[src/rtl/gate_truth_table_sequencer.sv]
// Self-test sequencer for a 2-input gate: walks vectors 00..11,
// samples the gate after a settle interval and checks a truth table.
module gate_truth_table_sequencer #(
    parameter int         SETTLE_CYCLES = 2,
    parameter logic [3:0] TRUTH_TABLE   = 4'b0111
) (
    input  logic       clk,
    input  logic       reset,
    input  logic       start,
    input  logic       dut_out,
    output logic       in_a,
    output logic       in_b,
    output logic       busy,
    output logic       done,
    output logic       pass,
    output logic [1:0] fail_index,
    output logic [2:0] fail_count,
    output logic [3:0] observed
);

    typedef enum logic [2:0] {
        IDLE,
        APPLY,
        SETTLE,
        SAMPLE,
        FINISH
    } state_t;

    state_t     state;
    state_t     state_nxt;
    logic [1:0] vec;
    logic [3:0] cnt;
    logic       first_fail_seen;
    logic       mismatch;
    logic [2:0] fail_count_nxt;

    assign mismatch       = (dut_out != TRUTH_TABLE[vec]);
    assign fail_count_nxt = fail_count + {2'b00, mismatch};

    always_ff @(posedge clk or posedge reset) begin
        if (reset) begin
            state <= IDLE;
        end else begin
            state <= state_nxt;
        end
    end

    always_comb begin
        state_nxt = state;
        case (state)
            IDLE, FINISH: begin
                if (start) state_nxt = APPLY;
            end
            APPLY:  state_nxt = SETTLE;
            SETTLE: begin
                if (cnt == 4'd0) state_nxt = SAMPLE;
            end
            SAMPLE: state_nxt = (vec == 2'd3) ? FINISH : APPLY;
            default: state_nxt = IDLE;
        endcase
    end

    always_comb begin
        busy = 1'b0;
        done = 1'b0;
        case (state)
            APPLY, SETTLE, SAMPLE: busy = 1'b1;
            FINISH:                done = 1'b1;
            default: ;
        endcase
    end

    // Results update only on SAMPLE exit; a restart wipes them at the accepting edge.
    always_ff @(posedge clk or posedge reset) begin
        if (reset) begin
            vec             <= 2'd0;
            cnt             <= 4'd0;
            in_a            <= 1'b0;
            in_b            <= 1'b0;
            pass            <= 1'b0;
            fail_index      <= 2'd0;
            fail_count      <= 3'd0;
            observed        <= 4'd0;
            first_fail_seen <= 1'b0;
        end else begin
            case (state)
                IDLE, FINISH: begin
                    if (start) begin
                        vec             <= 2'd0;
                        in_a            <= 1'b0;
                        in_b            <= 1'b0;
                        pass            <= 1'b0;
                        fail_index      <= 2'd0;
                        fail_count      <= 3'd0;
                        observed        <= 4'd0;
                        first_fail_seen <= 1'b0;
                    end
                end
                APPLY: begin
                    cnt <= 4'(SETTLE_CYCLES - 1);
                end
                SETTLE: begin
                    if (cnt != 4'd0) cnt <= cnt - 4'd1;
                end
                SAMPLE: begin
                    observed[vec] <= dut_out;
                    fail_count    <= fail_count_nxt;
                    if (mismatch && !first_fail_seen) begin
                        fail_index      <= vec;
                        first_fail_seen <= 1'b1;
                    end
                    if (vec != 2'd3) begin
                        vec          <= vec + 2'd1;
                        {in_a, in_b} <= vec + 2'd1;
                    end else begin
                        pass <= (fail_count_nxt == 3'd0);
                    end
                end
                default: ;
            endcase
        end
    end

endmodule

[config.mk]
export PLATFORM = asap7
export DESIGN_NAME = gate_truth_table_sequencer
export DESIGN_NICKNAME = d
export VERILOG_FILES = /design/src/rtl/gate_truth_table_sequencer.sv
export SDC_FILE = /design/constraint.sdc
export NUM_CORES = 1
export LEC_CHECK = 0
export CORE_UTILIZATION = 61
export CORNER = WC
export CTS_CLUSTER_DIAMETER = 20
export DETAILED_ROUTE_END_ITERATION = 7
export DONT_BUFFER_PORTS = 1
export GPL_ROUTABILITY_DRIVEN = 0
export GPL_TIMING_DRIVEN = 1
export HOLD_SLACK_MARGIN = 8.0
export PLACE_DENSITY = 0.76
export REMOVE_ABC_BUFFERS = 1
export SLEW_MARGIN = 20
export SYNTH_ARGS = -nofsm -noshare
export SYNTH_HDL_FRONTEND = slang
export SYNTH_SLANG_ARGS = --single-unit
export TNS_END_PERCENT = 20
[constraint.sdc]
# times in ps, capacitances in fF
create_clock -name clk -period 450 [get_ports clk]
set_input_delay 22.5 -clock clk [delete_from_list [all_inputs] [get_ports clk]]
set_output_delay 22.5 -clock clk [all_outputs]
set_load 1 [all_outputs]
==> metrics, run 1 <==
Non-Filler Instances=193; P per Cell Area=around 10,000 mW/mm^2; die boundary height=slightly above 7 microns; Pleak=roughly 180 nW; Die Footprint=52.9 sq um; crit start category=flop; DRT M2 WL=104 microns; critical path type=flop to flop; CTS Root Cell=BUFx2; Synth Warn #=1; Final #Nets=160; fin crit period=412 ps; largest net degree at the start of global routing=15; register area share after synthesis=0.446; clock latency on the worst-skew pair=67 ps; TritonCTS Sinks=20; leading area contributor after synthesis=DFFASRHQNx1; final setup fails=0; core area=around 27 sq um; top cells by area, synth=DFFASRHQNx1 45%, INVx1 6.2%, AND4x1 4.8%; GRT Util Overall=0.0709; grt M3 use=0.149; skew final=6.48 ps; Initial DRC Count=44; Crit. End Element=flop; drt drc=0; Cell Count Post-Placement=roughly 180; CTS Buf Count=3; FF+latch count, synth=20; Hold WC Path Type=primary input to flop; clock-pin slew on the worst setup and hold paths=48 ps; # IOs=18; Fin Setup TNS=0 ps; remaining global-route overflow=0; unrepaired setup endpoints after global routing=no; fill cell count=153; share of cells above drive strength 1=0.265; XOR/XNOR Fraction of Synth Area=0.0292; # rows=19; Vias=1,193; CTS tree=done; final wirelength=about 290 microns; CTS max path bufs=2; n_diodes=0; most used routing layer=M2; max cap viols=0; Hold Worst Slack=15.1 ps; Main synth FF type=DFFASRHQNx1; status=finished, final reports clean; Max-slew headroom=0.616; Yosys cell types=33; Yosys top cell area share=0.446; average routed wire per standard cell=1.49 microns; DRT Pass-1 Iters=2; CP arrival=457 ps; WP data required=495 ps; Detail Placement HPWL=217 microns; M4 wire len=about 31 microns; FMAX=2430 MHz; Worst R2R Setup Slack=approximately 38 ps; synthesized area=17.0 sq um; worst-path cell chain=OR3x1 -> OA33x2 -> BUFx2 -> INVx1 -> BUFx2; Synth async-reset ratio=1.00; combinational family with the most area after synthesis=simple AND/OR/NAND/NOR gates; crit-path max cell delay=roughly 140 ps; Die X=7.28 microns; first-pass GRT wire length=481 microns; number of global-route vias before repair=1,113; Slowest-stage cell, CP=DFFASRHQNx1; most frequent cells in the layout=24 x INVx1, 20 x DFFASRHQNx1, 20 x TIEHIx1; Max Slew Vio Count=0; post-cts resize count=0; layout overhead on the synthesized area=16.2%; hold depth=3; Critical Path Fanout Max=11; GRT M4 Usage=0.0227; CTS H-tree lvls=1; endpoints failing hold=0; cells after synthesis=roughly 120; Antenna Nets Post-Route=0; Initial Util=0.632; maximum vdd drop=5.91 mV; Worst Reg-to-Reg Cells=5; complex-gate fraction of the synthesized area=0.185; Tightest Pin Transition=123 ps; simple-gate portion of the synthesized area=0.237; via/cell ratio=6.18; final worst path period share=0.916; PortBufs=0; most common cell after layout, fill and taps aside=INVx1; adder-cell share of the synthesized area=0; Syn Area/Cell=0.137 sq um; wire length on M3=143 microns; Most common cell on crit path=BUFx2; grt M2 use=0.155
flip-flops by register name, indices dropped and copies added (netlist names):
register	count
cnt	4
fail_count	3
fail_index	2
first_fail_seen	1
in_a	1
observed	4
pass	1
state	3
vec	1
routing by layer:
layer,vias to the layer above,share of wire
M3,81,0.50
M7,-,0
M6,0,0
M2,632,0.36
M1,467,-
M5,0,0.028
M4,13,0.11
per-stage QoR:
stage	total power (W)	instance area [sq um]	utilization	worst slack, ps
finish	0.000205	19.7	0.735	37.9
global route	0.000213	19.7	0.735	32.3
CTS	0.000206	19.7	0.735	39.9
detailed placement	0.000180	18.6	0.693	76.8
global placement	0.000178	18.4	0.685	86.0
floorplan	0.000167	17.2	-	87.3
critical path: cells and delay by family (launching register included):
| family | cells | cell delay, ps |
|---|---|---|
| AOI/OAI and AO/OA | 1 | 81 |
| buffers and inverters | 3 | 66 |
| DFF | 1 | 142 |
| and+or+nand+nor | 1 | 101 |
synthesized netlist by cell type, types with 2 or more instances:
master       count
OR3x1            8
AND2x2           6
OAI21x1          2
DFFASRHQNx1     20
BUFx3            2
AND4x1           8
AO22x1           2
AO32x1           5
INVx1           24
OA211x2          3
AO21x1           7
BUFx6f           2
OR2x2            2
OA21x2           4
OR4x1            3
NAND2x1          2
NOR2x1           6
AND3x1           3
cell type report:
class / count / area, sq um / area share
Tie cell: 20 / 0.875 / 0.0443
Sequential cell: 20 / 7.58 / 0.384
Inverter: 25 / 1.12 / 0.0569
Timing Repair Buffer: 13 / 1.01 / 0.0510
Multi-Input combinational cell: 73 / 7.65 / 0.388
Clock buffer: 4 / 0.394 / 0.0199
Tap cell: 38 / 1.11 / 0.0561
report_power, final:
part	total [W]	internal, W	switching [W]	leakage, nW
sequential	0.0000752	0.0000564	0.0000188	42.2
clock	0.0000228	0.0000112	0.0000116	6.13
combinational	0.000107	0.0000538	0.0000534	128
total	0.000205	0.000121	0.0000839	176
repair_timing:
item,in CTS,in global routing
setup buffers,0,0
setup endpoints to repair,0,0
hold buffers,10,0
endpoints found under the hold margin,19,0
cell families (layout without fill, tap and decap cells):
group / Yosys count / in the layout
flip-flops: 20 / 20
XOR/XNOR: 3 / 3
buffers and inverters: 30 / 42
other: 1 / 20
AND/OR/NAND/NOR: 42 / 42
AO/OA/AOI/OAI: 28 / 28
path summary, 6_finish.rpt:
check                          from             to
hold / removal                start       state[0]
hold reg to reg              cnt[3]         cnt[3]
max in group asynchronous     reset         cnt[1]
min in group asynchronous     reset  fail_index[1]
setup / recovery           state[0]       state[2]
setup reg to reg           state[0]       state[2]
Note: power is estimated with default switching activity, not from simulation.
==> inputs of run 2 (changes only) <==
--- a/config.mk
+++ b/config.mk
@@ -5,7 +5,7 @@
 export SDC_FILE = /design/constraint.sdc
 export NUM_CORES = 1
 export LEC_CHECK = 0
-export CORE_UTILIZATION = 61
+export CORE_UTILIZATION = 60
 export CORNER = WC
 export CTS_CLUSTER_DIAMETER = 20
 export DETAILED_ROUTE_END_ITERATION = 7
@@ -13,7 +13,7 @@
 export GPL_ROUTABILITY_DRIVEN = 0
 export GPL_TIMING_DRIVEN = 1
 export HOLD_SLACK_MARGIN = 8.0
-export PLACE_DENSITY = 0.76
+export PLACE_DENSITY = 0.75
 export REMOVE_ABC_BUFFERS = 1
 export SLEW_MARGIN = 20
 export SYNTH_ARGS = -nofsm -noshare
==> constraint.sdc (replaced) <==
# times in ps, capacitances in fF
create_clock -name clk -period 451 [get_ports clk]
set_input_delay 22.55 -clock clk [delete_from_list [all_inputs] [get_ports clk]]
set_output_delay 22.55 -clock clk [all_outputs]
set_load 1 [all_outputs]
==> metrics, run 2 (same netlist as run 1, synthesis figures left out) <==
Setup WS post-layout=31.3 ps (was 37.9 ps); CTS Buf Count=3 (unchanged); Initial Util=0.626 (was 0.632); endpoints failing hold=0 (unchanged); Post-CTS Hold Buffers=10 (unchanged); unrepaired setup endpoints after global routing=no (unchanged); maximum vdd drop=4.40 mV (was 5.91 mV); final worst path period share=0.931 (was 0.916); Fin Setup TNS=0 ps (unchanged); n_diodes=0 (unchanged); share of cells above drive strength 1=0.260 (was 0.265); min-delay src=start (unchanged); largest net degree at the start of global routing=15 (unchanged); PortBufs=0 (unchanged); hold depth=3 (unchanged); CTS H-tree lvls=1 (unchanged); Vias=1,282 (was 1,193); Hold WC Path Type=primary input to flop (unchanged); max cap viols=0 (unchanged); critical path type=flop to flop (unchanged); crit start category=flop (unchanged); Hold Crit Endpoint=state[0] (unchanged); # IOs=18 (unchanged); Critical Path Fanout Max=11 (unchanged); clock latency on the worst-skew pair=67 ps (about the same); most frequent cells in the layout=24 x INVx1, 20 x DFFASRHQNx1, 20 x TIEHIx1 (unchanged); FMAX=2380 MHz (was 2430 MHz); post-cts resize count=0 (unchanged); Max-slew headroom=0.596 (was 0.616); remaining global-route overflow=0 (unchanged); Die X=7.32 microns (was 7.28 microns); Final #Nets=160 (unchanged); DRT Pass-1 Iters=2 (unchanged); # rows=19 (unchanged); Tightest Pin Transition=129 ps (was 123 ps); post-CTS setup buffers=0 (unchanged); final wirelength=318 microns (was 288 microns); Crit. End Element=flop (unchanged); fin crit period=420 ps (was 412 ps); die boundary height=7.32 microns (was 7.28 microns); Worst Reg-to-Reg Cells=5 (unchanged); final setup fails=0 (unchanged); CTS tree=done (unchanged); layout overhead on the synthesized area=15.5% (was 16.2%); via/cell ratio=6.68 (was 6.18); Antenna Nets Post-Route=0 (unchanged); skew final=6.76 ps (was 6.48 ps); first-pass GRT wire length=512 microns (was 481 microns); Post-Place Setup Slack=77.2 ps (was 76.8 ps); CTS max path bufs=2 (unchanged); CTS Root Cell=BUFx2 (unchanged); Die Footprint=53.6 sq um (was 52.9 sq um); Worst R2R Setup Slack=31 ps (was 38 ps); status=finished, final reports clean (unchanged); Largest regs=cnt: 4 flops, observed: 4 flops (unchanged); most common cell after layout, fill and taps aside=INVx1 (unchanged); P per Cell Area=10,200 mW/mm^2 (was 10,400 mW/mm^2); Max Slew Vio Count=0 (unchanged); TritonCTS Sinks=20 (unchanged); average routed wire per standard cell=1.66 microns (was 1.49 microns); CP arrival=466 ps (was 457 ps); core area=27.1 sq um (was 26.9 sq um); number of global-route vias before repair=1,139 (was 1,113); reg2reg end=state[2] (unchanged); RR Startpoint=state[0] (unchanged); WP data required=498 ps (was 495 ps); drt drc=0 (unchanged); Detail Placement HPWL=240 microns (was 217 microns); clock-pin slew on the worst setup and hold paths=49 ps (was 48 ps); Pleak=174 nW (was 176 nW); Initial DRC Count=36 (was 44); GRT Util Overall=0.0780 (was 0.0709)
[run 2: cell count changes in the layout (fill, tap and decap cells not counted)]
| cell | change |
|---|---|
| BUFx3 | -1 |
| BUFx6f | +1 |
| BUFx8 | -1 |
[run 2: area by class of cell]
cell class	instances	area, sq um
Clock buffer	3	0.219
Fill cell	148	7.52
Inverter	25	1.12
Multi-Input combinational cell	73	7.65
Sequential cell	20	7.58
Tap cell	38	1.11
Tie cell	20	0.875
Timing Repair Buffer	13	1.06
[run 2: worst max-delay path by stage]
| stage | startpoint | to | depth (start not counted) |
|---|---|---|---|
| finish | state[0] | state[2] | 5 |
| global placement | state[0] | fail_index[1] | 3 |
| detailed placement | state[0] | fail_index[1] | 3 |
| global route | state[0] | state[2] | 5 |
| CTS | state[0] | state[2] | 5 |
| floorplan | state[2] | fail_index[1] | 4 |
[run 2: worst max-delay path: stages (launching register included)]
cell         delay, ps
DFFASRHQNx1        142
OR3x1              103
OA33x2              82
BUFx2               32
INVx1               13
BUFx2               26
[run 2: per-layer routing]
layer,track usage,routed length [microns],vias up,share of wire
M1,-,-,466,-
M2,0.157,103,702,0.32
M3,0.168,166,99,0.52
M4,0.0354,37,15,0.12
M5,0.0214,10,0,0.031
M6,0,0,0,0
M7,0,0,-,0
[run 2: per-stage QoR]
stage | power [W] | util | hold WS [ps] | cells | instance area [sq um]
2_1_floorplan | 0.000166 | - | 34.6 | 138 | 17.2
3_3_place_gp | 0.000178 | 0.678 | 36.2 | 177 | 18.4
3_5_place_dp | 0.000180 | 0.688 | 22.7 | 179 | 18.7
4_1_cts | 0.000200 | 0.723 | 13.8 | 192 | 19.6
5_1_grt | 0.000208 | 0.723 | 11.5 | 192 | 19.6
6_report | 0.000201 | 0.723 | 15.3 | 192 | 19.6
[run 2: where the power goes]
part	switching, W	leakage, nW	total (W)	internal, W
Clock	0.0000114	2.83	0.0000168	0.00000540
Sequential	0.0000189	42.2	0.0000752	0.0000562
Combinational	0.0000549	129	0.000109	0.0000538
==> inputs of run 3 (changes only) <==
--- a/config.mk
+++ b/config.mk
@@ -5,6 +5,7 @@
 export SDC_FILE = /design/constraint.sdc
 export NUM_CORES = 1
 export LEC_CHECK = 0
+export CORE_MARGIN = 1.2
 export CORE_UTILIZATION = 60
 export CORNER = WC
 export CTS_CLUSTER_DIAMETER = 20
@@ -14,7 +15,6 @@
 export GPL_TIMING_DRIVEN = 1
 export HOLD_SLACK_MARGIN = 8.0
 export PLACE_DENSITY = 0.75
-export REMOVE_ABC_BUFFERS = 1
 export SLEW_MARGIN = 20
 export SYNTH_ARGS = -nofsm -noshare
 export SYNTH_HDL_FRONTEND = slang
==> metrics, run 3 (same netlist as run 1, synthesis figures left out) <==
maximum vdd drop=6.00 mV (was 4.40 mV); n_diodes=0 (unchanged); core area=26.9 sq um (was 27.1 sq um); critical path type=flop to flop (unchanged); Antenna Nets Post-Route=0 (unchanged); # rows=19 (unchanged); WP data required=496 ps (was 498 ps); share of cells above drive strength 1=0.269 (was 0.260); # IOs=18 (unchanged); GRT Util Overall=0.0636 (was 0.0780); most common cell after layout, fill and taps aside=INVx1 (unchanged); via/cell ratio=6.21 (was 6.68); Worst R2R Setup Slack=43 ps (was 31 ps); crit start category=flop (unchanged); CTS Root Cell=BUFx2 (unchanged); largest net degree at the start of global routing=15 (unchanged); Initial Util=0.632 (was 0.626); CTS max path bufs=2 (unchanged); Detail Placement HPWL=220 microns (was 240 microns); CTS H-tree lvls=1 (unchanged); Max Slew Vio Count=0 (unchanged); drt drc=0 (unchanged); Hold WC Path Type=primary input to flop (unchanged); P per Cell Area=10,400 mW/mm^2 (was 10,200 mW/mm^2); layout overhead on the synthesized area=16.7% (was 15.5%); clock-pin slew on the worst setup and hold paths=48 ps (was 49 ps); fill cell count=140 (was 148); remaining global-route overflow=0 (unchanged); Pleak=177 nW (was 174 nW); number of global-route vias before repair=1,142 (was 1,139); Die X=7.72 microns (was 7.32 microns); Vias=1,204 (was 1,282); TritonCTS Sinks=20 (unchanged); first-pass GRT wire length=497 microns (was 512 microns); most frequent cells in the layout=24 x INVx1, 20 x DFFASRHQNx1, 20 x TIEHIx1 (unchanged); Area after DPL=18.7 sq um (about the same); CP arrival=453 ps (was 466 ps); average routed wire per standard cell=1.52 microns (was 1.66 microns); grt M2 use=0.144 (was 0.157); final worst path period share=0.905 (was 0.931); clock latency on the worst-skew pair=68 ps (was 67 ps); skew final=7.43 ps (was 6.76 ps); Die Footprint=59.6 sq um (was 53.6 sq um); max cap viols=0 (unchanged); CTS Buf Count=3 (unchanged); worst setup path start=state[0] (unchanged); Largest regs=cnt: 4 flops, observed: 4 flops (unchanged); most used routing layer=M2 (was M3); Crit. End Element=flop (unchanged); reg2reg end=state[2] (unchanged); Tightest Pin Transition=116 ps (was 129 ps); GRT M4 Usage=0.0224 (was 0.0354); CTS tree=done (unchanged); Worst Reg-to-Reg Cells=5 (unchanged); grt M3 use=0.129 (was 0.168); endpoints failing hold=0 (unchanged); unrepaired setup endpoints after global routing=no (unchanged); DRT Pass-1 Iters=2 (unchanged); Max-slew headroom=0.637 (was 0.596); end of the critical path=state[2] (unchanged); FMAX=2450 MHz (was 2380 MHz); fin crit period=408 ps (was 420 ps); RR Startpoint=state[0] (unchanged); Initial DRC Count=24 (was 36); PortBufs=0 (unchanged); final setup fails=0 (unchanged); status=finished, final reports clean (unchanged); Final #Nets=161 (was 160); Fin Setup TNS=0 ps (unchanged); Critical Path Fanout Max=11 (unchanged); final wirelength=295 microns (was 318 microns); die boundary height=7.72 microns (was 7.32 microns); design area=19.8 sq um (was 19.6 sq um)
[run 3: cell count changes in the layout (fill, tap and decap cells not counted)]
cell,change
BUFx2,+1
BUFx3,+1
BUFx6f,-1
BUFx8,+1
[run 3: area by class of cell]
type | instances | area (sq um) | area share
inverters | 25 | 1.12 | 0.0567
well taps | 38 | 1.11 | 0.0559
clock buffers | 4 | 0.394 | 0.0199
repair buffers | 14 | 1.08 | 0.0545
tie cells | 20 | 0.875 | 0.0442
multi-input cells | 73 | 7.65 | 0.386
flip-flops and latches | 20 | 7.58 | 0.383
[run 3: critical path: stages (launching register included)]
cell and delay (ps):
DFFASRHQNx1 142, OR3x1 99, OA33x2 79, BUFx2 31, INVx1 11, BUFx2 24
[run 3: metrics by stage]
step	cells	hold slack, ps	util	setup WS, ps	power, W
global placement	178	36.6	0.688	86.1	0.000179
finish	194	16.1	0.737	42.8	0.000206
CTS	194	14.7	0.737	45.5	0.000206
global route	194	12.9	0.737	35.8	0.000215
floorplan	143	34.6	-	111	0.000174
detailed placement	180	24.7	0.696	80.1	0.000181
[run 3: repair_timing]
action / 4_1_cts / 5_1_grt
hold buffers: 10 / 0
endpoints found under the hold margin: 19 / 0
setup buffers: 0 / 0
resized for setup: 0 / 0
[run 3: per-layer routing]
layer	up-vias	wire, microns	share of wire
M1	470	-	-
M2	632	108	0.37
M3	90	141	0.48
M4	12	38	0.13
M5	0	6	0.020
M6	0	0	0
M7	-	0	0
[run 3: worst min-delay path by stage]
stage	from	end	slack, ps	depth (start not counted)
6_report	start	state[0]	16	3
5_1_grt	start	state[0]	13	3
4_1_cts	start	state[0]	15	3
3_5_place_dp	reset	first_fail_seen	25	1
3_3_place_gp	start	state[2]	37	2
2_1_floorplan	start	state[2]	35	2
[run 3: report_power, final]
| group | switching (W) | internal [W] | leakage [nW] |
|---|---|---|---|
| combinational | 0.0000554 | 0.0000543 | 129 |
| sequential | 0.0000172 | 0.0000562 | 42.2 |
| clock | 0.0000118 | 0.0000112 | 6.13 |
